This design was run with a modified .lib file in place of the original IHP SG13G2 PDK's. Gate delays, capacitances and power were changed (see the excerpt below), so these are not the results of the original IHP SG13G2. The PDK's .lef, .gds and wire RC files are unchanged.

`config.mk`:
```
export PLATFORM = ihp-sg13g2
export DESIGN_NAME = risc_dmem_responder
export DESIGN_NICKNAME = d
export VERILOG_FILES = /design/src/rtl/risc_dmem_pkg.sv /design/src/rtl/risc_dmem_responder.sv
export SDC_FILE = /design/constraint.sdc
export NUM_CORES = 1
export LEC_CHECK = 0
export ABC_AREA = 1
export BUFFER_PORTS_ARGS = -buffer_cell sg13g2_buf_2
export CAP_MARGIN = 20
export CORE_ASPECT_RATIO = 0.6
export CORE_MARGIN = 25
export CORE_UTILIZATION = 50
export DETAILED_ROUTE_END_ITERATION = 12
export LIB_FILES = /design/modified/sg13g2_stdcell_typ_1p20V_25C.lib
export MAX_ROUTING_LAYER = Metal4
export PLACE_DENSITY = 0.69
export SLEW_MARGIN = 25
export SYNTH_ARGS = -nofsm -noshare
export SYNTH_HDL_FRONTEND = slang
export SYNTH_SLANG_ARGS = --single-unit
```
`constraint.sdc`:
```
create_clock -name clk -period 3.3 [get_ports clk]
set_input_delay 0.165 -clock clk [delete_from_list [all_inputs] [get_ports clk]]
set_output_delay 0.165 -clock clk [all_outputs]
set_load 0.01 [all_outputs]
```
`src/rtl/risc_dmem_pkg.sv`:
```
// rtl/risc_dmem_pkg.sv - shared state encoding and default sizing for the data-memory responder
package risc_dmem_pkg;

    typedef enum logic [1:0] {
        IDLE = 2'd0,
        BUSY = 2'd1,
        RESP = 2'd2
    } state_t;

    localparam int DEPTH_DEFAULT       = 16;
    localparam int WAIT_CYCLES_DEFAULT = 2;

endpackage

```
`src/rtl/risc_dmem_responder.sv`:
```
// rtl/risc_dmem_responder.sv - wait-state data memory with valid/ready request and response channels
module risc_dmem_responder
    import risc_dmem_pkg::*;
#(
    parameter int DEPTH       = DEPTH_DEFAULT,
    parameter int WAIT_CYCLES = WAIT_CYCLES_DEFAULT
) (
    input  logic       clk,
    input  logic       rst,
    input  logic       req_valid,
    output logic       req_ready,
    input  logic       req_we,
    input  logic [7:0] req_addr,
    input  logic [7:0] req_wdata,
    output logic       rsp_valid,
    input  logic       rsp_ready,
    output logic [7:0] rsp_rdata,
    output logic       rsp_err,
    input  logic [7:0] dbg_addr,
    output logic [7:0] dbg_data
);

    localparam int         AW     = (DEPTH > 1) ? $clog2(DEPTH) : 1;
    localparam logic [8:0] DEPTH9 = 9'(DEPTH);

    state_t      state, state_d;
    logic [3:0]  cnt, cnt_d;
    logic        do_access;
    logic        accept;

    logic        we_q;
    logic [7:0]  addr_q;
    logic [7:0]  wdata_q;
    logic [7:0]  rdata_q;
    logic        err_q;

    logic        acc_we;
    logic [7:0]  acc_addr;
    logic [7:0]  acc_wdata;
    logic        acc_in_range;
    logic        dbg_in_range;

    logic [7:0]  mem [DEPTH];

    assign accept = (state == IDLE) && req_valid;

    always_comb begin
        state_d   = state;
        cnt_d     = cnt;
        do_access = 1'b0;
        case (state)
            IDLE: begin
                if (req_valid) begin
                    if (WAIT_CYCLES == 0) begin
                        state_d   = RESP;
                        do_access = 1'b1;
                    end else begin
                        state_d = BUSY;
                        cnt_d   = 4'(WAIT_CYCLES);
                    end
                end
            end
            BUSY: begin
                if (cnt <= 4'd1) begin
                    cnt_d     = 4'd0;
                    state_d   = RESP;
                    do_access = 1'b1;
                end else begin
                    cnt_d = cnt - 4'd1;
                end
            end
            RESP: begin
                if (rsp_ready) begin
                    state_d = IDLE;
                end
            end
            default: begin
                state_d = IDLE;
                cnt_d   = 4'd0;
            end
        endcase
    end

    // With zero wait states the access happens on the accept edge, so it must use the live request.
    always_comb begin
        acc_we    = we_q;
        acc_addr  = addr_q;
        acc_wdata = wdata_q;
        if (state == IDLE) begin
            acc_we    = req_we;
            acc_addr  = req_addr;
            acc_wdata = req_wdata;
        end
    end

    assign acc_in_range = {1'b0, acc_addr} < DEPTH9;
    assign dbg_in_range = {1'b0, dbg_addr} < DEPTH9;

    always_ff @(posedge clk) begin
        if (rst) begin
            state   <= IDLE;
            cnt     <= 4'd0;
            we_q    <= 1'b0;
            addr_q  <= 8'd0;
            wdata_q <= 8'd0;
            rdata_q <= 8'd0;
            err_q   <= 1'b0;
            for (int i = 0; i < DEPTH; i++) begin
                mem[i] <= 8'd0;
            end
        end else begin
            state <= state_d;
            cnt   <= cnt_d;
            if (accept) begin
                we_q    <= req_we;
                addr_q  <= req_addr;
                wdata_q <= req_wdata;
            end
            if (do_access) begin
                if (!acc_in_range) begin
                    rdata_q <= 8'd0;
                    err_q   <= 1'b1;
                end else if (acc_we) begin
                    mem[acc_addr[AW-1:0]] <= acc_wdata;
                    rdata_q               <= 8'd0;
                    err_q                 <= 1'b0;
                end else begin
                    rdata_q <= mem[acc_addr[AW-1:0]];
                    err_q   <= 1'b0;
                end
            end
        end
    end

    assign req_ready = (state == IDLE);
    assign rsp_valid = (state == RESP);
    assign rsp_rdata = (state == RESP) ? rdata_q : 8'd0;
    assign rsp_err   = (state == RESP) ? err_q : 1'b0;
    assign dbg_data  = dbg_in_range ? mem[dbg_addr[AW-1:0]] : 8'd0;

endmodule

```
`ihp-sg13g2_excerpts/config.mk`:
```
# Excerpt of ihp-sg13g2/config.mk
# The design's config.mk overrides what is set with ?=.
export DONT_USE_CELLS += \
sg13g2_lgcp_1 \
sg13g2_sighold \
sg13g2_slgcp_1 \
sg13g2_dfrbp_2
export CORE_MARGIN ?= 17.5
export PLACE_DENSITY ?= 0.65
export MIN_ROUTING_LAYER    ?= Metal2
export MAX_ROUTING_LAYER    ?= Metal5
```
`ihp-sg13g2_excerpts/tech.lef`:
```
# Excerpt of ihp-sg13g2/lef/sg13g2_tech.lef
LAYER Metal1
  TYPE ROUTING ;
  DIRECTION HORIZONTAL ;
  PITCH 0.42 ;
  WIDTH 0.16 ;
END Metal1
LAYER Metal2
  TYPE ROUTING ;
  DIRECTION VERTICAL ;
  PITCH 0.48 ;
  WIDTH 0.20 ;
END Metal2
LAYER Metal3
  TYPE ROUTING ;
  DIRECTION HORIZONTAL ;
  PITCH 0.42 ;
  WIDTH 0.20 ;
END Metal3
LAYER Metal4
  TYPE ROUTING ;
  DIRECTION VERTICAL ;
  PITCH 0.48 ;
  WIDTH 0.20 ;
END Metal4
LAYER Metal5
  TYPE ROUTING ;
  DIRECTION HORIZONTAL ;
  PITCH 0.42 ;
  WIDTH 0.20 ;
END Metal5
# Excerpt of ihp-sg13g2/lef/sg13g2_stdcell.lef
SITE CoreSite
  CLASS CORE ;
  SIZE 0.48 BY 3.78 ;
END CoreSite
```
`ihp-sg13g2_excerpts/setRC.tcl`:
```
# Excerpt of ihp-sg13g2/setRC.tcl
# kohm/um and pF/um, for estimates until the routed wires are extracted.
set_layer_rc -layer Metal2 -resistance 2.53519E-03 -capacitance 1.69121E-04
set_layer_rc -layer Metal3 -resistance 1.54329E-03 -capacitance 1.82832E-04
set_layer_rc -layer Metal4 -resistance 6.31424E-04 -capacitance 1.66454E-04
set_layer_rc -layer Metal5 -resistance 6.84051E-04 -capacitance 8.57431E-05
set_wire_rc -signal -resistance 2.07259E-03 -capacitance 1.73072E-04
set_wire_rc -clock -resistance 2.48603E-03 -capacitance 1.44812E-04
```
`ihp-sg13g2_excerpts/modified/cells.lib`:
```
/* modified .lib: these are not the original PDK's values */
/* An excerpt, not the whole library; the values are the modified ones that the flow read. Cells:
   for some kinds of gate, the type with the most instances after synthesis of the first run. It
   also covers part of the worst setup path after synthesis of the first run. Some of that path's
   arcs have their delay table, with only the index points near the path's slews and loads. Of an
   arc's conditions, only those that set its delay on the path are kept. Further tables are
   examples, with their first few index points only. Everything else is left out. */
/* /design/modified/sg13g2_stdcell_typ_1p20V_25C.lib (modified) */
library (sg13g2_stdcell_typ_1p20V_25C) {
  delay_model : table_lookup;
  capacitive_load_unit (1,pf);
  leakage_power_unit : "1pW";
  time_unit : "1ns";
  voltage_unit : "1V";
  input_threshold_pct_fall : 50;
  input_threshold_pct_rise : 50;
  nom_voltage : 1.2;
  output_threshold_pct_fall : 50;
  output_threshold_pct_rise : 50;
  slew_lower_threshold_pct_fall : 20;
  slew_lower_threshold_pct_rise : 20;
  slew_upper_threshold_pct_fall : 80;
  slew_upper_threshold_pct_rise : 80;
  power_lut_template (POWER_7x7ds1) {
    variable_1 : input_transition_time;
    variable_2 : total_output_net_capacitance;
  }
  lu_table_template (TIMING_DELAY_7x7ds1) {
    variable_1 : input_net_transition;
    variable_2 : total_output_net_capacitance;
  }
  power_lut_template (passive_POWER_7x1ds1) {
    variable_1 : input_transition_time;
  }
  cell (sg13g2_a22oi_1) {
    area : 10.8486;
    cell_leakage_power : 156.917;
    pin (Y) {
      direction : "output";
      function : "!((A1*A2)+(B1*B2))";
      timing () {
        related_pin : "B2";
        timing_sense : negative_unate;
        timing_type : combinational;
        when : "(A1 * !A2)";
        cell_rise (TIMING_DELAY_7x7ds1) {
          index_1 ("0.174, 0.3294, 0.6408");
          index_2 ("0.001, 0.0234");
          values ( \
            "0.0981761, 0.260384", \
            "0.123021, 0.322668", \
            "0.15658, 0.417976" \
          );
        }
      }
      internal_power () {
        related_pin : "B2";
        rise_power (POWER_7x7ds1) {
          index_1 ("0.0186, 0.0966, 0.174");
          index_2 ("0.001, 0.0234");
          values ( \
            "0.00202822, 0.00221974", \
            "0.00182066, 0.00204251", \
            "0.00186174, 0.0020273" \
          );
        }
      }
    }
    pin (A1) {
      direction : "input";
      capacitance : 0.00319672;
    }
    pin (A2) {
      direction : "input";
      capacitance : 0.00318856;
    }
    pin (B1) {
      direction : "input";
      capacitance : 0.00312901;
    }
    pin (B2) {
      direction : "input";
      capacitance : 0.00310585;
    }
  }
  cell (sg13g2_buf_1) {
    area : 7.2576;
    cell_leakage_power : 72.8092;
    pin (X) {
      direction : "output";
      function : "A";
    }
    pin (A) {
      direction : "input";
      capacitance : 0.00278397;
    }
  }
  cell (sg13g2_buf_8) {
    area : 23.5872;
    pin (X) {
      direction : "output";
      function : "A";
      timing () {
        related_pin : "A";
        timing_sense : positive_unate;
        timing_type : combinational;
        cell_rise (TIMING_DELAY_7x7ds1) {
          index_1 ("0.0966, 0.174");
          index_2 ("0.001, 0.1872");
          values ( \
            "0.153633, 0.27502", \
            "0.193973, 0.31858" \
          );
        }
      }
    }
    pin (A) {
      direction : "input";
      capacitance : 0.0105359;
    }
  }
  cell (sg13g2_dfrbpq_1) {
    area : 48.9888;
    cell_leakage_power : 393.097;
    pin (Q) {
      direction : "output";
      function : "IQ";
      timing () {
        related_pin : "CLK";
        timing_sense : non_unate;
        timing_type : rising_edge;
        cell_fall (TIMING_DELAY_7x7ds1) {
          index_1 ("0.0186, 0.0966");
          index_2 ("0.001, 0.0234");
          values ( \
            "0.285427, 0.386868", \
            "0.355004, 0.456678" \
          );
        }
      }
    }
    pin (CLK) {
      direction : "input";
      capacitance : 0.00268659;
      internal_power () {
        rise_power (passive_POWER_7x1ds1) {
          index_1 ("0.0186, 0.0966, 0.174");
          values ( \
            "0.0107154, 0.0103407, 0.0103663" \
          );
        }
      }
    }
    pin (D) {
      direction : "input";
      capacitance : 0.00137703;
    }
    pin (RESET_B) {
      direction : "input";
      capacitance : 0.00493406;
    }
    ff (IQ,IQN) {
      clear : "RESET_B'";
      clocked_on : "CLK";
      next_state : "D";
    }
  }
  cell (sg13g2_inv_1) {
    area : 5.4432;
    cell_leakage_power : 59.853;
    pin (Y) {
      direction : "output";
      function : "!(A)";
      timing () {
        related_pin : "A";
        timing_sense : negative_unate;
        timing_type : combinational;
        cell_fall (TIMING_DELAY_7x7ds1) {
          index_1 ("0.0186, 0.0966");
          index_2 ("0.001, 0.0234");
          values ( \
            "0.0286327, 0.103893", \
            "0.0571452, 0.169704" \
          );
        }
      }
      internal_power () {
        related_pin : "A";
        rise_power (POWER_7x7ds1) {
          index_1 ("0.0186, 0.0966, 0.174");
          index_2 ("0.001, 0.0234, 0.039");
          values ( \
            "0.00124506, 0.00160107, 0.00159618", \
            "0.00124469, 0.0014029, 0.00146576", \
            "0.00139515, 0.00135722, 0.0013952" \
          );
        }
      }
    }
    pin (A) {
      direction : "input";
      capacitance : 0.00369901;
    }
  }
  cell (sg13g2_mux2_1) {
    area : 18.144;
    cell_leakage_power : 172.437;
    pin (X) {
      direction : "output";
      function : "(!S*A0)+(S*A1)";
      timing () {
        related_pin : "A0";
        timing_sense : positive_unate;
        timing_type : combinational;
        cell_rise (TIMING_DELAY_7x7ds1) {
          index_1 ("0.0186, 0.0966");
          index_2 ("0.001, 0.0234");
          values ( \
            "0.139972, 0.265091", \
            "0.202892, 0.328601" \
          );
        }
      }
    }
    pin (A0) {
      direction : "input";
      capacitance : 0.00278055;
    }
    pin (A1) {
      direction : "input";
      capacitance : 0.00288461;
    }
    pin (S) {
      direction : "input";
      capacitance : 0.00505031;
    }
  }
  cell (sg13g2_nand2_1) {
    area : 7.2576;
    cell_leakage_power : 100.745;
    pin (Y) {
      direction : "output";
      function : "!(A*B)";
    }
    pin (A) {
      direction : "input";
      capacitance : 0.00253962;
    }
    pin (B) {
      direction : "input";
      capacitance : 0.00262075;
    }
  }
  cell (sg13g2_nand3_1) {
    area : 9.072;
    pin (Y) {
      direction : "output";
      function : "!(A*B*C)";
      timing () {
        related_pin : "B";
        timing_sense : negative_unate;
        timing_type : combinational;
        cell_fall (TIMING_DELAY_7x7ds1) {
          index_1 ("0.0966, 0.174");
          index_2 ("0.001, 0.0234");
          values ( \
            "0.128467, 0.361365", \
            "0.156228, 0.41247" \
          );
        }
      }
    }
    pin (A) {
      direction : "input";
      capacitance : 0.0025342;
    }
    pin (B) {
      direction : "input";
      capacitance : 0.00264835;
    }
    pin (C) {
      direction : "input";
      capacitance : 0.00262167;
    }
  }
  cell (sg13g2_nor2_2) {
    area : 10.8864;
    cell_leakage_power : 195.716;
    pin (Y) {
      direction : "output";
      function : "!(A+B)";
      timing () {
        related_pin : "A";
        timing_sense : negative_unate;
        timing_type : combinational;
        cell_rise (TIMING_DELAY_7x7ds1) {
          index_1 ("0.0966, 0.174, 0.3294");
          index_2 ("0.001, 0.0234, 0.039");
          values ( \
            "0.091583, 0.199871, 0.267254", \
            "0.108902, 0.234666, 0.30598", \
            "0.129416, 0.289785, 0.371808" \
          );
        }
      }
    }
    pin (A) {
      direction : "input";
      capacitance : 0.00766038;
    }
    pin (B) {
      direction : "input";
      capacitance : 0.0073977;
    }
  }
  cell (sg13g2_o21ai_1) {
    area : 9.072;
    cell_leakage_power : 130.439;
    pin (Y) {
      direction : "output";
      function : "!((A1+A2)*B1)";
      timing () {
        related_pin : "B1";
        timing_sense : negative_unate;
        timing_type : combinational;
        when : "(!A1 * A2)";
        cell_rise (TIMING_DELAY_7x7ds1) {
          index_1 ("0.0186, 0.0966, 0.174");
          index_2 ("0.001, 0.0234");
          values ( \
            "0.0314536, 0.124636", \
            "0.0599904, 0.176707", \
            "0.0750148, 0.22014" \
          );
        }
      }
    }
    pin (A1) {
      direction : "input";
      capacitance : 0.0032704;
    }
    pin (A2) {
      direction : "input";
      capacitance : 0.00324038;
    }
    pin (B1) {
      direction : "input";
      capacitance : 0.00311334;
    }
  }
  cell (sg13g2_or4_1) {
    area : 14.5152;
    cell_leakage_power : 95.5639;
    pin (X) {
      direction : "output";
      function : "(A+B+C+D)";
      timing () {
        related_pin : "A";
        timing_sense : positive_unate;
        timing_type : combinational;
        cell_rise (TIMING_DELAY_7x7ds1) {
          index_1 ("0.0186, 0.0966, 0.174");
          index_2 ("0.001, 0.0234, 0.039");
          values ( \
            "0.0871395, 0.176976, 0.233975", \
            "0.142713, 0.232352, 0.28937", \
            "0.181115, 0.272347, 0.329158" \
          );
        }
      }
    }
    pin (A) {
      direction : "input";
      capacitance : 0.00307954;
    }
    pin (B) {
      direction : "input";
      capacitance : 0.00297161;
    }
    pin (C) {
      direction : "input";
      capacitance : 0.00293262;
    }
    pin (D) {
      direction : "input";
      capacitance : 0.00283493;
    }
  }
  cell (sg13g2_tiehi) {
    area : 7.2576;
    cell_leakage_power : 38.3236;
    pin (L_HI) {
      direction : "output";
      function : "1";
    }
  }
}
```
The following results are with the modified .lib, not the original.
-- After elaboration in Yosys (flattened, before gate mapping)
Memory sizes are Yosys's and may differ from the RTL's.
Cells that the tools add are included.
W data, S select, Z words.
- divide/modulo/power cells: 0
- $add $sub $neg: 1
- multiply operators: 0
- bitwise gates (word level): 1
- equality and inequality tests: 5
- reductions and logical operators: 5
- magnitude comparators: 3
- shift operators: 0
- multiplexer cells: 28
- operator list (operator ; number):
    $mux W8 ; 7
    $lt A8 B5 Y1 const B ; 2
    $mux W1 ; 13
    $mux W4 ; 3
    $pmux W4 S3 ; 1
    $reduce_or A8 Y1 ; 1
    $mux W2 ; 3
    $pmux W2 S3 ; 1
    $le A4 B1 Y1 const B ; 1
    $ne A2 B2 Y1 const B ; 2
    $sub A4 B1 Y4 const B ; 1
    $reduce_and A3 Y1 ; 1
    $eq A2 B1 Y1 const B ; 1
    $eq A2 B2 Y1 const B ; 1
    $logic_not A2 Y1 ; 1
    $ne A2 B1 Y1 const B ; 1
    $reduce_and A2 Y1 ; 1
    $logic_and A1 B1 Y1 ; 1
    $not A1 Y1 ; 1
- latch bits: 0
- logic and storage cells: 51
- memory bits (read-only): 0
- output and inout port bits: 19
- memory bits (writable): 128
- bits of input ports: 29
- register bits after elaboration: 32
- memories: 1
- memory list (memory ; depth ; width ; read ports ; clocked after memory_dff ; wr ports ; RTL line ; source):
    mem ; 16 ; 8 ; 2 ; 0 ; 16 ; risc_dmem_responder.sv:43 ; logic [7:0] mem [DEPTH];

-- Logic depth before layout (Yosys ltp)
Gate-level depths: netlist of the first run.
- word-level depth: 9
- depth in mapped cells: 12
- depth with buffers taken out: 10

-- Worst setup path before layout of the first run
OpenSTA, ideal clock, no wires.
- path kind: reg2reg
- start: register state[1]
- end: memory mem[0][0]
- period minus slack after synthesis: 2.415 ns
- stages on the path, launching flop included: 12
- data arrival time: 2.186 ns
- path slack: 0.885 ns
- buffers on the path: 1
- required time: 3.071 ns
- library setup time: 0.229 ns
- cells stage by stage: dfrbpq_1 -> nor2_2 -> buf_8 -> nand2_1 -> o21ai_1 -> nand3_1 -> nor2b_2 -> nand2_2 -> nor2_2 -> nor2_2 -> a22oi_1 -> inv_1
- RTL lines (what ; RTL line ; source):
    start: declaration ; risc_dmem_responder.sv:26 ; state_t state, state_d;
    start signal: assignment ; risc_dmem_responder.sv:112 ; state <= state_d;
    end: declaration ; risc_dmem_responder.sv:43 ;

-- Worst setup path in the final report of the first run
- start: register state[1]
- end: register rdata_q[3]
- cells in the longest elaborated chain, start to end: 5
- elaborated cells between the ends (all ways): 9
- classes of those cells: order compare (1); eq/ne (1); mux (5); reduce/logical (1); memory (1)
- RTL lines (what ; RTL line ; source):
    $logic_not A2 Y1 ; risc_dmem_responder.sv:89 ; if (state == IDLE) begin
    $mux W8 ; risc_dmem_responder.sv:89 ;
    $mem_v2 Z16 W8 ; n/a ;
    $mux W8 ; risc_dmem_responder.sv:123 ; end else if (acc_we) begin
    $mux W8 ; risc_dmem_responder.sv:120 ; if (!acc_in_range) begin
    end signal: assignment ; risc_dmem_responder.sv:128 ; rdata_q <= mem[acc_addr[AW-1:0]];
    end: declaration ; risc_dmem_responder.sv:34 ; logic [7:0] rdata_q;
Several ways; a longest one is shown, not always the timed one.
A chain may end at the register's enable or synchronous reset.

-- The excerpt's cells in the synthesized netlist of the first run
- cells by type (cell ; number ; area of all instances (um2)):
    a22oi_1 ; 195 ; 2115.5
    inv_1 ; 194 ; 1056.0
    dfrbpq_1 ; 160 ; 7838.2
    o21ai_1 ; 81 ; 734.8
    buf_1 ; 65 ; 471.7
    nand2_1 ; 50 ; 362.9
    nor2_2 ; 37 ; 402.8
    nand3_1 ; 23 ; 208.7
    mux2_1 ; 11 ; 199.6
    buf_8 ; 2 ; 47.2
    or4_1 ; 1 ; 14.5
    tiehi ; 1 ; 7.3
    types not in the excerpt (12) ; 229 ; 2070.2
    total ; 1049 ; 15529.3

-- Worst setup path after synthesis of the first run, arc by arc
OpenSTA, ideal clock, no wires.
- path kind: reg2reg
- launch clock arrival: 0.0000 ns
- arcs (cell ; timing arc ; edges ; input transition (ns) ; fanout ; load capacitance (pF) ; cell delay (ns)):
    dfrbpq_1 ; CLK->Q ; rise->fall ; 0.0000 ; 2 ; 0.0219 ; 0.3636
    nor2_2 ; A->Y ; fall->rise ; 0.1378 ; 2 ; 0.0145 ; 0.1716
    buf_8 ; A->X ; rise->rise ; 0.1368 ; 10 ; 0.0395 ; 0.2000
    nand2_1 ; A->Y ; rise->fall ; 0.0624 ; 1 ; 0.0030 ; 0.0849
    o21ai_1 ; B1->Y ; fall->rise ; 0.0617 ; 2 ; 0.0047 ; 0.0649
    nand3_1 ; B->Y ; rise->fall ; 0.1048 ; 1 ; 0.0073 ; 0.1974
    nor2b_2 ; A->Y ; fall->rise ; 0.1698 ; 4 ; 0.0200 ; 0.1940
    nand2_2 ; A->Y ; rise->fall ; 0.1750 ; 4 ; 0.0288 ; 0.2414
    nor2_2 ; B->Y ; fall->rise ; 0.1926 ; 9 ; 0.0334 ; 0.2926
    nor2_2 ; B->Y ; rise->fall ; 0.2583 ; 8 ; 0.0243 ; 0.1974
    a22oi_1 ; B2->Y ; fall->rise ; 0.1842 ; 1 ; 0.0038 ; 0.1201
    inv_1 ; A->Y ; rise->fall ; 0.0944 ; 1 ; 0.0014 ; 0.0583
- data arrival time: 2.1862 ns
- required time: 3.0708 ns
- path slack: 0.8846 ns

The following results are with the modified .lib, not the original.
==> results of run 1 <==
==> routing by layer <==
layer | up-vias | GRT usage, %
Metal5 | - | -
Metal4 | 0 | 0.102
Metal3 | 354 | 19.8
Metal2 | 3941 | 21.5
Metal1 | 4222 | -
==> cell families after synthesis <==
| logic type | count (synthesis) | synth area share (%) |
|---|---|---|
| muxes | 11 | 1.29 |
| and+or+nand+nor | 185 | 10.6 |
| other | 1 | 0.0467 |
| buffers and inverters | 266 | 10.4 |
| AOI/OAI and AO/OA | 426 | 27.2 |
| DFF | 160 | 50.5 |
==> critical path, delay by kind of cell (launching register included) <==
family	cells	cell delay (ns)
DFF	1	0.44
buffers and inverters	5	1.21
AOI/OAI and AO/OA	7	0.90
and+or+nand+nor	1	0.31
==> synthesized netlist by cell type (4+ instances only) <==
library cell / instances
nand2_1: 50
a21oi_1: 148
inv_1: 194
buf_1: 65
nor2_2: 37
o21ai_1: 81
nor2_1: 20
a22oi_1: 195
mux2_1: 11
dfrbpq_1: 160
nand2_2: 4
nor2b_1: 10
nand3_1: 23
nand2b_1: 37
==> registers in the layout, indices dropped and copies added, names as in the netlist <==
name	count
addr_q	8
cnt	4
err_q	1
mem	128
rdata_q	8
state	2
wdata_q	8
we_q	1
==> power by group through the flow <==
stage | Sequential, µW | Clock (µW) | Combinational [µW]
CTS | 2620 | 1820 | 576
finish | 2620 | 1810 | 611
detailed placement | 2660 | 0 | 561
global route | 2620 | 1910 | 669
global placement | 2660 | 0 | 553
floorplan | 2660 | 0 | 355
==> final timing paths <==
path	depth (start not counted)	endpoint
worst min register to register	2	cnt[3]$_SDFFE_PP0P_
worst max-delay path	13	rdata_q[3]$_SDFFE_PP0P_
worst min-delay path	3	state[0]$_SDFFE_PP0P_
worst max register to register	13	rdata_q[3]$_SDFFE_PP0P_
==> timing repair <==
item | in CTS | in global routing
gates resized for setup | 0 | 12
hold buffers | 21 | 0
hold endpoints to repair | 24 | 0
setup endpoints to repair | 0 | 79
setup buffers | 0 | 4
==> metrics by stage <==
step / setup slack (ns) / TNS [ns] / area (µm²) / power, µW / instances
final: 0.170 / 0 / 19400 / 5040 / 1373
after global routing: -0.0292 / -0.0292 / 19400 / 5200 / 1373
after CTS: 0.0975 / 0 / 19300 / 5020 / 1369
after detailed placement: 0.175 / 0 / 17500 / 3220 / 1299
after global placement: 0.335 / 0 / 17500 / 3210 / 1299
after floorplan: 0.885 / 0 / 16700 / 3010 / 1208
==> layout make-up <==
class                      instances  area share (%)
inverter                         197            5.61
clock buffer                      49            7.77
multi-input combinational        622            31.4
sequential                       160            40.5
tie                              160            6.00
timing repair buffer             185            8.75
==> report_table.html, run 1 <==
<table>
<tr><th>Metric</th><th>Value</th></tr>
<tr><th colspan="2">Pwr</th></tr>
<tr><td>Net Sw Frac</td><td>24.0%</td></tr>
<tr><td>Internal Dissipation</td><td>3830 µW</td></tr>
<tr><td>Part of the total power dissipated in the clock network</td><td>35.8%</td></tr>
<tr><td>Power share of the combinational group</td><td>12.1%</td></tr>
<tr><td>Worst vdd rail ir drop</td><td>4870 µV</td></tr>
<tr><td>Power share of the sequential group</td><td>52.1%</td></tr>
<tr><td>Sw Pwr</td><td>1210 µW</td></tr>
<tr><td>Pwr/cell area</td><td>260 nW/µm²</td></tr>
<tr><td>Lkg Pwr</td><td>0.551 µW</td></tr>
<tr><th colspan="2">CTS</th></tr>
<tr><td>Clock latency of the later-clocked register in the worst-skew pair</td><td>0.73 ns</td></tr>
<tr><td>Clock net sink count</td><td>160</td></tr>
<tr><td>Post-CTS clock slew at the launch and capture registers of the worst setup and hold paths</td><td>0.04 ns</td></tr>
<tr><td>Clock tree buffer depth</td><td>3</td></tr>
<tr><td>Number of levels the H-tree was split into</td><td>5</td></tr>
<tr><td>Root Driver</td><td>buf_8</td></tr>
<tr><td>Clock buffers created by TritonCTS</td><td>49</td></tr>
<tr><td>TritonCTS clock tree</td><td>built</td></tr>
<tr><th colspan="2">Critical path</th></tr>
<tr><td>Critical Path Start Type</td><td>register</td></tr>
<tr><td>Cells traversed along the worst timing path</td><td>nor2_2, buf_1, a21oi_1, a21oi_1, buf_8, buf_1, buf_2, a22oi_1, a21oi_1, a21oi_1, a21oi_1, inv_1, a21oi_1</td></tr>
<tr><td>Library cell appearing most often on the critical path</td><td>a21oi_1</td></tr>
<tr><td>Arrival time at the worst endpoint</td><td>3.60 ns</td></tr>
<tr><td>Longest individual stage delay on the worst path</td><td>0.44 ns</td></tr>
<tr><td>CP max-delay cell</td><td>dfrbpq_1</td></tr>
<tr><td>Type of the worst setup path</td><td>reg2reg</td></tr>
<tr><td>Worst setup path startpoint</td><td>state[1]$_SDFFE_PP0P_</td></tr>
<tr><td>Type of destination of the critical path</td><td>register</td></tr>
<tr><td>Startpoint of the worst register-to-register path</td><td>state[1]$_SDFFE_PP0P_</td></tr>
<tr><td>Critical-path maximum fanout</td><td>8</td></tr>
<tr><td>Setup slack of the worst register-to-register path</td><td>0.17 ns</td></tr>
<tr><td>Required time of the critical path</td><td>3.77 ns</td></tr>
<tr><th colspan="2">Global route</th></tr>
<tr><td>Vias in the first global route</td><td>8861</td></tr>
<tr><td>Overall fraction of global-route tracks in use</td><td>14.3%</td></tr>
<tr><td>Wire length of the first global-routing pass</td><td>61.5 mm</td></tr>
<tr><td>Sum of overflow across all layers after global routing</td><td>0</td></tr>
<tr><td>Number of antenna violations at the first check in global routing</td><td>0</td></tr>
<tr><td>Maximum number of pins on one net before global-route repair</td><td>17</td></tr>
<tr><th colspan="2">Detailed routing</th></tr>
<tr><td>Post-detailed-route via-to-cell ratio</td><td>6.20</td></tr>
<tr><td>Average wire per standard cell</td><td>29.3 µm</td></tr>
<tr><td>Metal3 wirelength from detailed routing</td><td>21.4 mm</td></tr>
<tr><td>First-pass DRT Iterations</td><td>5</td></tr>
<tr><td>First-iteration detailed-routing DRC count</td><td>433</td></tr>
<tr><td>Total via count in the routed design</td><td>8517</td></tr>
<tr><td>Count of antenna-violating nets left after detailed routing</td><td>0</td></tr>
<tr><td>Overall routed net length</td><td>40.2 mm</td></tr>
<tr><td>DRC violations left</td><td>0</td></tr>
<tr><td>Uppermost metal layer occupied by signal nets</td><td>Metal4</td></tr>
<tr><td>Post-route Metal2 wirelength</td><td>16.8 mm</td></tr>
<tr><td>Detail Route Metal4 WL</td><td>2.02 mm</td></tr>
<tr><th colspan="2">Cells and area</th></tr>
<tr><td>Reg area</td><td>7840 µm²</td></tr>
<tr><td>Multi-input gate area</td><td>6080 µm²</td></tr>
<tr><td>Highest-count cells in the layout ignoring fill and taps</td><td>a22oi_1, inv_1, dfrbpq_1, tiehi, a21oi_1</td></tr>
<tr><td>Commonest non-fill, non-tap cell in the layout</td><td>a22oi_1</td></tr>
<tr><td>Share of layout cells above drive strength 1</td><td>11.8%</td></tr>
<tr><td>Total of fill cells in the finished design</td><td>1587</td></tr>
<tr><td>Area growth, synth to finish</td><td>24.6%</td></tr>
<tr><td>Antenna diode count</td><td>0</td></tr>
<tr><td>Fraction of the core area covered by cells at the end of the flow</td><td>64.4%</td></tr>
<tr><td>Layout net count</td><td>1404</td></tr>
<tr><th colspan="2">Place</th></tr>
<tr><td>Placed wire-length estimate after detailed placement</td><td>30.8 mm</td></tr>
<tr><td>Total of buffers placed on input and output ports</td><td>47</td></tr>
<tr><td>Global placement routability congestion</td><td>0.659</td></tr>
<tr><th colspan="2">Logic synthesis</th></tr>
<tr><td>Mean instance size in the synthesized netlist</td><td>14.8 µm²</td></tr>
<tr><td>Cell area after technology mapping</td><td>15500 µm²</td></tr>
<tr><td>Top cells by area, synth</td><td>dfrbpq_1, a22oi_1, a21oi_1</td></tr>
<tr><td>Netlist cell types</td><td>24</td></tr>
<tr><td>Top flip-flop cell by instance count after synthesis</td><td>dfrbpq_1</td></tr>
<tr><td>Flip-flop and latch count after synthesis</td><td>160</td></tr>
<tr><td>Area share of the largest cell type after synthesis</td><td>50.5%</td></tr>
<tr><td>Yosys synthesis warning count</td><td>1</td></tr>
<tr><td>Cell taking the most area after synthesis</td><td>dfrbpq_1</td></tr>
<tr><td>Seq/Total Area, Yosys</td><td>50.5%</td></tr>
<tr><td>Post-synthesis instance total</td><td>1049</td></tr>
<tr><th colspan="2">Timing</th></tr>
<tr><td>Final hold slack</td><td>0.377 ns</td></tr>
<tr><td>Hold Vio Cnt, Final</td><td>0</td></tr>
<tr><td>Measured slew at the worst slew-check pin</td><td>0.682 ns</td></tr>
<tr><td>Clock skew</td><td>0.0120 ns</td></tr>
<tr><td>Maximum clock frequency</td><td>319 MHz</td></tr>
<tr><td>Slew Limit Headroom</td><td>72.8%</td></tr>
<tr><td>Shortest period the worst path allows</td><td>3.13 ns</td></tr>
<tr><td>Max-fanout violation count</td><td>1</td></tr>
<tr><td>Ratio of final minimum period to clock period</td><td>94.9%</td></tr>
<tr><td>Number of slew-limit violations in the final report</td><td>0</td></tr>
<tr><td>Setup violation total in the final timing report</td><td>0</td></tr>
<tr><th colspan="2">Outcome</th></tr>
<tr><td>Outcome</td><td>finished with violations</td></tr>
<tr><td>Violated checks</td><td>fanout limit</td></tr>
<tr><th colspan="2">Job</th></tr>
<tr><td>Number of violations of the max-capacitance limit</td><td>0</td></tr>
<tr><th colspan="2">Floorplan</th></tr>
<tr><td>Standard-cell row count</td><td>35</td></tr>
<tr><td>DIE HEIGHT</td><td>187 µm</td></tr>
<tr><td>Initial core utilization</td><td>51.7%</td></tr>
<tr><td>Core outline area</td><td>30000 µm²</td></tr>
<tr><td>Die outline area</td><td>51800 µm²</td></tr>
<tr><td>X dimension of the die</td><td>278 µm</td></tr>
<tr><td>Ports</td><td>48</td></tr>
<tr><td>Tap cell instance count</td><td>0</td></tr>
<tr><th colspan="2">Worst hold path</th></tr>
<tr><td>Hold/Removal Path Class</td><td>in2reg</td></tr>
<tr><td>Hold path start</td><td>rst</td></tr>
</table>
Power figures use the tool's default switching activity.
==> run 2: changes to the inputs <==
--- a/config.mk
+++ b/config.mk
@@ -13,8 +13,9 @@
 export CORE_UTILIZATION = 50
 export DETAILED_ROUTE_END_ITERATION = 12
 export LIB_FILES = /design/modified/sg13g2_stdcell_typ_1p20V_25C.lib
-export MAX_ROUTING_LAYER = Metal4
 export PLACE_DENSITY = 0.69
+export REMOVE_ABC_BUFFERS = 1
+export SKIP_LAST_GASP = 1
 export SLEW_MARGIN = 25
 export SYNTH_ARGS = -nofsm -noshare
 export SYNTH_HDL_FRONTEND = slang
The following results are with the modified .lib, not the original.
==> run 2 against run 1 <==
Net effect: highest routed layer is now Metal5; cell area down 0.21%; the flow still finishes with violations (fanout limit); sequential share of layout area grew 0.084 points; sequential power hardly changed; worst hold slack lost 0.027 ns; critical path type unchanged; first-iteration DRC count is 9.0% higher.
==> report_table.html, run 2 (synthesized netlist as in run 1, its figures left out) <==
<table>
<tr><th>Metric</th><th>Value</th></tr>
<tr><th colspan="2">Outcome</th></tr>
<tr><td>Outcome</td><td>finished with violations</td></tr>
<tr><td>Violated checks</td><td>fanout limit</td></tr>
<tr><th colspan="2">Critical path</th></tr>
<tr><td>Type of destination of the critical path</td><td>register</td></tr>
<tr><td>Required time of the critical path</td><td>3.79 ns</td></tr>
<tr><td>Dominant delay contributor by cell family on the critical path</td><td>buffers and inverters</td></tr>
<tr><td>Critical Path Start Type</td><td>register</td></tr>
<tr><td>Setup slack of the worst register-to-register path</td><td>0.22 ns</td></tr>
<tr><td>CP max-delay cell</td><td>dfrbpq_1</td></tr>
<tr><td>Longest individual stage delay on the worst path</td><td>0.41 ns</td></tr>
<tr><td>Bufs and invs on worst path</td><td>5</td></tr>
<tr><td>Type of the worst setup path</td><td>reg2reg</td></tr>
<tr><td>Arrival time at the worst endpoint</td><td>3.57 ns</td></tr>
<tr><td>Critical-path maximum fanout</td><td>7</td></tr>
<tr><td>Cells traversed along the worst timing path</td><td>nor2_2, buf_1, a21oi_1, buf_1, nor2_2, inv_1, nor2_2, buf_1, a22oi_1, inv_1</td></tr>
<tr><th colspan="2">CTS</th></tr>
<tr><td>Number of levels the H-tree was split into</td><td>5</td></tr>
<tr><td>Post-CTS clock slew at the launch and capture registers of the worst setup and hold paths</td><td>0.05 ns</td></tr>
<tr><td>Root Driver</td><td>buf_8</td></tr>
<tr><td>Clock buffers created by TritonCTS</td><td>49</td></tr>
<tr><td>Clock latency of the later-clocked register in the worst-skew pair</td><td>0.74 ns</td></tr>
<tr><td>Clock tree buffer depth</td><td>3</td></tr>
<tr><td>TritonCTS clock tree</td><td>built</td></tr>
<tr><td>Clock net sink count</td><td>160</td></tr>
<tr><th colspan="2">Global route</th></tr>
<tr><td>Maximum number of pins on one net before global-route repair</td><td>17</td></tr>
<tr><td>Vias in the first global route</td><td>8503</td></tr>
<tr><td>Sum of overflow across all layers after global routing</td><td>0</td></tr>
<tr><td>Number of antenna violations at the first check in global routing</td><td>0</td></tr>
<tr><td>Wire length of the first global-routing pass</td><td>61.1 mm</td></tr>
<tr><td>Overall fraction of global-route tracks in use</td><td>10.6%</td></tr>
<tr><th colspan="2">Job</th></tr>
<tr><td>Number of violations of the max-capacitance limit</td><td>0</td></tr>
<tr><th colspan="2">Detailed routing</th></tr>
<tr><td>First-iteration detailed-routing DRC count</td><td>472</td></tr>
<tr><td>Post-detailed-route via-to-cell ratio</td><td>6.16</td></tr>
<tr><td>Overall routed net length</td><td>41.5 mm</td></tr>
<tr><td>DRC violations left</td><td>0</td></tr>
<tr><td>Total via count in the routed design</td><td>8433</td></tr>
<tr><td>Count of antenna-violating nets left after detailed routing</td><td>0</td></tr>
<tr><td>Average wire per standard cell</td><td>30.3 µm</td></tr>
<tr><td>First-pass DRT Iterations</td><td>5</td></tr>
<tr><th colspan="2">Timing</th></tr>
<tr><td>Shortest period the worst path allows</td><td>3.08 ns</td></tr>
<tr><td>Aggregate negative setup slack</td><td>0 ns</td></tr>
<tr><td>Maximum clock frequency</td><td>325 MHz</td></tr>
<tr><td>RSZ-0062 raised after global routing</td><td>false</td></tr>
<tr><td>Clock skew</td><td>0.0161 ns</td></tr>
<tr><td>Number of slew-limit violations in the final report</td><td>0</td></tr>
<tr><td>Slew Limit Headroom</td><td>72.7%</td></tr>
<tr><td>Fin worst setup slack</td><td>0.225 ns</td></tr>
<tr><td>Ratio of final minimum period to clock period</td><td>93.2%</td></tr>
<tr><td>Hold Vio Cnt, Final</td><td>0</td></tr>
<tr><td>Max-fanout violation count</td><td>1</td></tr>
<tr><td>Setup violation total in the final timing report</td><td>0</td></tr>
<tr><td>Measured slew at the worst slew-check pin</td><td>0.684 ns</td></tr>
<tr><th colspan="2">Pwr</th></tr>
<tr><td>Post-route total power</td><td>5050 µW</td></tr>
<tr><td>Worst vdd rail ir drop</td><td>4510 µV</td></tr>
<tr><td>Pwr/cell area</td><td>262 nW/µm²</td></tr>
<tr><td>Lkg Pwr</td><td>0.553 µW</td></tr>
<tr><th colspan="2">Floorplan</th></tr>
<tr><td>Die outline area</td><td>51800 µm²</td></tr>
<tr><td>Core outline area</td><td>30000 µm²</td></tr>
<tr><td>DIE HEIGHT</td><td>187 µm</td></tr>
<tr><td>Ports</td><td>48</td></tr>
<tr><td>Initial core utilization</td><td>51.7%</td></tr>
<tr><td>X dimension of the die</td><td>278 µm</td></tr>
<tr><td>Tap cell instance count</td><td>0</td></tr>
<tr><td>Standard-cell row count</td><td>35</td></tr>
<tr><th colspan="2">Cells and area</th></tr>
<tr><td>Number of flip-flops in the largest register</td><td>128</td></tr>
<tr><td>Commonest non-fill, non-tap cell in the layout</td><td>a22oi_1</td></tr>
<tr><td>Multi-input gate area</td><td>6080 µm²</td></tr>
<tr><td>Number of standard cells in the layout, taps in and fillers out</td><td>1370</td></tr>
<tr><td>Total of fill cells in the finished design</td><td>1551</td></tr>
<tr><td>Reg area</td><td>7840 µm²</td></tr>
<tr><td>Register containing the most flip-flops in the final layout</td><td>mem</td></tr>
<tr><td>Layout net count</td><td>1401</td></tr>
<tr><td>Antenna diode count</td><td>0</td></tr>
<tr><td>Share of layout cells above drive strength 1</td><td>11.3%</td></tr>
<tr><td>Highest-count cells in the layout ignoring fill and taps</td><td>a22oi_1, inv_1, dfrbpq_1, tiehi, a21oi_1</td></tr>
<tr><td>Area growth, synth to finish</td><td>24.3%</td></tr>
<tr><th colspan="2">Place</th></tr>
<tr><td>Total of buffers placed on input and output ports</td><td>47</td></tr>
<tr><td>Placed cell count</td><td>1295</td></tr>
<tr><td>Global placement routability congestion</td><td>0.576</td></tr>
<tr><td>Setup slack after placement</td><td>0.244 ns</td></tr>
<tr><td>Placed wire-length estimate after detailed placement</td><td>32.4 mm</td></tr>
<tr><th colspan="2">Worst hold path</th></tr>
<tr><td>Hold/Removal Path Class</td><td>in2reg</td></tr>
</table>
## run 2: final cells by class
| class | count | share of cell area (%) |
|---|---|---|
| inverters | 197 | 5.63 |
| repair buffers | 182 | 8.55 |
| clock buffers | 49 | 7.79 |
| multi-input cells | 622 | 31.5 |
| flip-flops and latches | 160 | 40.6 |
| tie cells | 160 | 6.01 |
## run 2: timing repair
action / in CTS / in global routing
resized for setup: 0 / 3
hold buffers: 23 / 0
setup buffers: 0 / 3
endpoints found under the setup margin: 0 / 38
hold endpoints to repair: 25 / 0
## run 2: worst register-to-register path: cells and delay by family (launching register included)
family	cells	stage delay, ns
buffers and inverters	5	1.39
AO/OA/AOI/OAI	2	0.30
flip-flops	1	0.41
AND/OR/NAND/NOR	3	0.74
## run 2: through the flow
stage,area (µm²),hold WS (ns),utilization [%]
after floorplan,16200,0.248,-
after CTS,19300,0.312,64.1
final,19300,0.350,64.3
after global routing,19300,0.333,64.3
after detailed placement,17400,0.443,57.9
after global placement,17400,0.443,57.9
## run 2: path summary, 6_finish.rpt
path | start | to | cells after the start
setup reg to reg | state[1]$_SDFFE_PP0P_ | mem[13][6]$_SDFFCE_PN0P_ | 10
hold reg to reg | wdata_q[5]$_SDFFE_PP0P_ | wdata_q[5]$_SDFFE_PP0P_ | 2
setup / recovery | state[1]$_SDFFE_PP0P_ | mem[13][6]$_SDFFCE_PN0P_ | 10
hold / removal | req_addr[4] | addr_q[4]$_SDFFE_PP0P_ | 4
## run 2: layer usage
layer	vias to the layer above	global-route usage [%]	wire length [µm]
Metal1	4210	-	-
Metal2	3852	21.0	16800
Metal3	355	21.0	22700
Metal4	16	0.102	1690
Metal5	-	0.166	276
## run 2: power breakdown
group / internal [µW] / total (µW) / switching, µW
registers: 2600 / 2620 / 19.1
logic: 117 / 597 / 480
clock network: 1100 / 1830 / 736
total: 3820 / 5050 / 1240
==> run 3: changes to the inputs <==
--- a/config.mk
+++ b/config.mk
@@ -5,7 +5,7 @@
 export SDC_FILE = /design/constraint.sdc
 export NUM_CORES = 1
 export LEC_CHECK = 0
-export ABC_AREA = 1
+export ABC_AREA = 0
 export BUFFER_PORTS_ARGS = -buffer_cell sg13g2_buf_2
 export CAP_MARGIN = 20
 export CORE_ASPECT_RATIO = 0.6
The following results are with the modified .lib, not the original.
==> run 3 against run 2 <==
Net effect: the flow still finishes with violations (fanout limit); critical path depth fell by 3; combinational power fell by 47%; core utilization fell by 0.94 points; via count fell by 13%; clock skew fell by 0.0064 ns; sequential share of layout area rose by 0.34 points; clock power barely moved; largest cell class unchanged; critical endpoint is now mem[9][6]$_SDFFCE_PN0P_.
==> report_table.html, run 3 <==
<table>
<tr><th>Metric</th><th>Value</th></tr>
<tr><th colspan="2">Logic synthesis</th></tr>
<tr><td>Cell taking the most area after synthesis</td><td>dfrbpq_1</td></tr>
<tr><td>Post-synthesis instance total</td><td>853</td></tr>
<tr><td>Most frequently used cell type in the post-synthesis netlist</td><td>dfrbpq_1</td></tr>
<tr><td>Yosys synthesis warning count</td><td>1</td></tr>
<tr><td>Synthesized-area fraction occupied by and/or/nand/nor cells</td><td>15.2%</td></tr>
<tr><td>Combinational family with the most area after synthesis</td><td>simple AND/OR/NAND/NOR gates</td></tr>
<tr><td>Area fraction in compound gates after synthesis</td><td>15.2%</td></tr>
<tr><td>Area share of the largest cell type after synthesis</td><td>49.8%</td></tr>
<tr><td>Top flip-flop cell by instance count after synthesis</td><td>dfrbpq_1</td></tr>
<tr><td>Netlist cell types</td><td>29</td></tr>
<tr><td>Xor/xnor cell area share of the yosys netlist</td><td>0%</td></tr>
<tr><td>Flip-flop and latch count after synthesis</td><td>160</td></tr>
<tr><td>Cell area after technology mapping</td><td>15800 µm²</td></tr>
<tr><td>Mean instance size in the synthesized netlist</td><td>18.5 µm²</td></tr>
<tr><td>Multiplexer share of the synthesized area</td><td>13.9%</td></tr>
<tr><td>Seq/Total Area, Yosys</td><td>49.8%</td></tr>
<tr><td>Most used standard cells in the synthesized netlist</td><td>dfrbpq_1, o21ai_1, nand3_1</td></tr>
<tr><td>Top cells by area, synth</td><td>dfrbpq_1, mux4_1, o21ai_1</td></tr>
<tr><th colspan="2">Floorplan</th></tr>
<tr><td>X dimension of the die</td><td>279 µm</td></tr>
<tr><td>Core outline area</td><td>30200 µm²</td></tr>
<tr><td>Die outline area</td><td>52300 µm²</td></tr>
<tr><td>Standard-cell row count</td><td>35</td></tr>
<tr><td>Ports</td><td>48</td></tr>
<tr><td>Initial core utilization</td><td>52.1%</td></tr>
<tr><td>DIE HEIGHT</td><td>187 µm</td></tr>
<tr><td>Tap cell instance count</td><td>0</td></tr>
<tr><th colspan="2">Worst hold path</th></tr>
<tr><td>Hold/Removal Path Class</td><td>in2reg</td></tr>
<tr><th colspan="2">Cells and area</th></tr>
<tr><td>Total of fill cells in the finished design</td><td>1474</td></tr>
<tr><td>Post-route cell area</td><td>19200 µm²</td></tr>
<tr><td>Fraction of the core area covered by cells at the end of the flow</td><td>63.4%</td></tr>
<tr><td>Antenna diode count</td><td>0</td></tr>
<tr><td>Highest-count cells in the layout ignoring fill and taps</td><td>dfrbpq_1, tiehi, o21ai_1, buf_1, nand3_1</td></tr>
<tr><td>Register containing the most flip-flops in the final layout</td><td>mem</td></tr>
<tr><td>Number of standard cells in the layout, taps in and fillers out</td><td>1149</td></tr>
<tr><td>Area growth, synth to finish</td><td>21.6%</td></tr>
<tr><td>Layout net count</td><td>1180</td></tr>
<tr><td>Share of layout cells above drive strength 1</td><td>10.4%</td></tr>
<tr><td>Number of flip-flops in the largest register</td><td>128</td></tr>
<tr><th colspan="2">Critical path</th></tr>
<tr><td>Setup slack of the worst register-to-register path</td><td>0.22 ns</td></tr>
<tr><td>RR Endpoint</td><td>mem[9][6]$_SDFFCE_PN0P_</td></tr>
<tr><td>Type of the worst setup path</td><td>reg2reg</td></tr>
<tr><td>Worst setup path startpoint</td><td>state[0]$_SDFFE_PP0P_</td></tr>
<tr><td>CP max-delay cell</td><td>mux2_1</td></tr>
<tr><td>Critical-path maximum fanout</td><td>8</td></tr>
<tr><td>Type of destination of the critical path</td><td>register</td></tr>
<tr><td>Critical Path Start Type</td><td>register</td></tr>
<tr><td>Crit path capture</td><td>mem[9][6]$_SDFFCE_PN0P_</td></tr>
<tr><td>Longest individual stage delay on the worst path</td><td>0.61 ns</td></tr>
<tr><td>Library cell appearing most often on the critical path</td><td>buf_1</td></tr>
<tr><td>Worst-case reg-to-reg path depth</td><td>7</td></tr>
<tr><td>Required time of the critical path</td><td>3.75 ns</td></tr>
<tr><td>Cells traversed along the worst timing path</td><td>or2_1, mux2_1, buf_1, nand2_1, buf_1, nand3_1, o21ai_1</td></tr>
<tr><td>Arrival time at the worst endpoint</td><td>3.53 ns</td></tr>
<tr><td>Startpoint of the worst register-to-register path</td><td>state[0]$_SDFFE_PP0P_</td></tr>
<tr><th colspan="2">Job</th></tr>
<tr><td>Number of violations of the max-capacitance limit</td><td>0</td></tr>
<tr><th colspan="2">Detailed routing</th></tr>
<tr><td>First-iteration detailed-routing DRC count</td><td>358</td></tr>
<tr><td>First-pass DRT Iterations</td><td>4</td></tr>
<tr><td>Average wire per standard cell</td><td>30.1 µm</td></tr>
<tr><td>Total via count in the routed design</td><td>7301</td></tr>
<tr><td>Post-detailed-route via-to-cell ratio</td><td>6.35</td></tr>
<tr><td>DRC violations left</td><td>0</td></tr>
<tr><td>Count of antenna-violating nets left after detailed routing</td><td>0</td></tr>
<tr><td>Overall routed net length</td><td>34.6 mm</td></tr>
<tr><th colspan="2">CTS</th></tr>
<tr><td>Post-CTS clock slew at the launch and capture registers of the worst setup and hold paths</td><td>0.05 ns</td></tr>
<tr><td>Clock tree buffer depth</td><td>3</td></tr>
<tr><td>TritonCTS clock tree</td><td>built</td></tr>
<tr><td>Number of levels the H-tree was split into</td><td>5</td></tr>
<tr><td>Clock net sink count</td><td>160</td></tr>
<tr><td>Root Driver</td><td>buf_8</td></tr>
<tr><td>Clock buffers created by TritonCTS</td><td>49</td></tr>
<tr><td>Clock latency of the later-clocked register in the worst-skew pair</td><td>0.73 ns</td></tr>
<tr><th colspan="2">Pwr</th></tr>
<tr><td>Post-route total power</td><td>4700 µW</td></tr>
<tr><td>Power share of the combinational group</td><td>6.7%</td></tr>
<tr><td>Pwr/cell area</td><td>246 nW/µm²</td></tr>
<tr><td>Part of the total power dissipated in the clock network</td><td>38.7%</td></tr>
<tr><td>Sw Pwr</td><td>958 µW</td></tr>
<tr><td>Lkg Pwr</td><td>0.574 µW</td></tr>
<tr><td>Net Sw Frac</td><td>20.4%</td></tr>
<tr><td>Worst vdd rail ir drop</td><td>7620 µV</td></tr>
<tr><td>Internal Dissipation</td><td>3750 µW</td></tr>
<tr><td>Power share of the sequential group</td><td>54.6%</td></tr>
<tr><th colspan="2">Place</th></tr>
<tr><td>Dpl cell area</td><td>17300 µm²</td></tr>
<tr><td>Total of buffers placed on input and output ports</td><td>47</td></tr>
<tr><td>Placed wire-length estimate after detailed placement</td><td>26.2 mm</td></tr>
<tr><td>Placed cell count</td><td>1077</td></tr>
<tr><td>Global placement routability congestion</td><td>0.493</td></tr>
<tr><th colspan="2">Timing</th></tr>
<tr><td>Slew Limit Headroom</td><td>75.4%</td></tr>
<tr><td>Setup violation total in the final timing report</td><td>0</td></tr>
<tr><td>Maximum clock frequency</td><td>325 MHz</td></tr>
<tr><td>Ratio of final minimum period to clock period</td><td>93.3%</td></tr>
<tr><td>Number of slew-limit violations in the final report</td><td>0</td></tr>
<tr><td>Hold Vio Cnt, Final</td><td>0</td></tr>
<tr><td>Clock skew</td><td>0.00967 ns</td></tr>
<tr><td>RSZ-0062 raised after global routing</td><td>true</td></tr>
<tr><td>Max-fanout violation count</td><td>1</td></tr>
<tr><td>Shortest period the worst path allows</td><td>3.08 ns</td></tr>
<tr><td>Measured slew at the worst slew-check pin</td><td>0.616 ns</td></tr>
<tr><th colspan="2">Global route</th></tr>
<tr><td>Vias in the first global route</td><td>7648</td></tr>
<tr><td>Wire length of the first global-routing pass</td><td>53.6 mm</td></tr>
<tr><td>Maximum number of pins on one net before global-route repair</td><td>17</td></tr>
<tr><td>Number of antenna violations at the first check in global routing</td><td>0</td></tr>
<tr><td>Sum of overflow across all layers after global routing</td><td>0</td></tr>
<tr><td>Overall fraction of global-route tracks in use</td><td>8.71%</td></tr>
<tr><th colspan="2">Outcome</th></tr>
<tr><td>Outcome</td><td>finished with violations</td></tr>
<tr><td>Violated checks</td><td>fanout limit</td></tr>
</table>
run 3: routing by layer:
layer,vias to the layer above,wire length [µm],GRT usage (%)
Metal1,3717,-,-
Metal2,3398,16400,19.0
Metal3,182,16900,15.8
Metal4,4,1120,0.194
Metal5,-,139,0.125
run 3: through the flow:
stage	hold slack, ns	TNS (ns)	setup WS, ns
finish	0.0331	0	0.222
global route	0.0377	-0.00901	-0.00901
CTS	0.00244	0	0.0660
detailed placement	0.448	0	0.168
global placement	0.448	0	0.300
floorplan	0.248	-48.40	-0.476
run 3: how the worst min path moves through the flow:
stage | from | end | slack, ns | depth (start not counted)
floorplan | rst | addr_q[0]$_SDFFE_PP0P_ | 0.25 | 1
global placement | req_addr[7] | addr_q[7]$_SDFFE_PP0P_ | 0.45 | 3
detailed placement | req_addr[7] | addr_q[7]$_SDFFE_PP0P_ | 0.45 | 3
CTS | rst | state[1]$_SDFFE_PP0P_ | 0.002 | 3
global route | rst | state[1]$_SDFFE_PP0P_ | 0.04 | 3
finish | rst | state[1]$_SDFFE_PP0P_ | 0.03 | 3
run 3: logic make-up (layout without fill, tap and decap cells):
group                  after synthesis  count (layout)
flip-flops                         160             160
AO/OA/AOI/OAI                      247             247
multiplexers                        77              77
buffers and inverters               99             236
other                                1             160
AND/OR/NAND/NOR                    269             269
run 3: power by group through the flow:
| stage | sequential (µW) | clock, µW | combinational [µW] |
|---|---|---|---|
| 3_5_place_dp | 2600 | 0 | 294 |
| 2_1_floorplan | 2600 | 0 | 154 |
| 5_1_grt | 2570 | 1930 | 346 |
| 4_1_cts | 2570 | 1830 | 306 |
| 6_report | 2570 | 1820 | 316 |
| 3_3_place_gp | 2600 | 0 | 291 |
run 3: repair_timing:
item | CTS | global route
hold buffers | 20 | 0
hold endpoints to repair | 69 | 0
setup endpoints to repair | 0 | 33
setup buffers | 0 | 3
gates resized for setup | 0 | 3
run 3: worst max-delay path: cells and delay by family, from the launching register on:
family	cells	cell delay (ns)
AND/OR/NAND/NOR	3	0.83
AO/OA/AOI/OAI	1	0.09
buffers and inverters	2	0.76
flip-flops	1	0.52
multiplexers	1	0.61
run 3: layout make-up:
class	count	area, µm²	area share, %
flip-flops and latches	160	7840	40.9
multi-input cells	593	6990	36.5
repair buffers	183	1640	8.56
clock buffers	49	1500	7.85
tie cells	160	1160	6.06
inverters	4	27.2	0.142
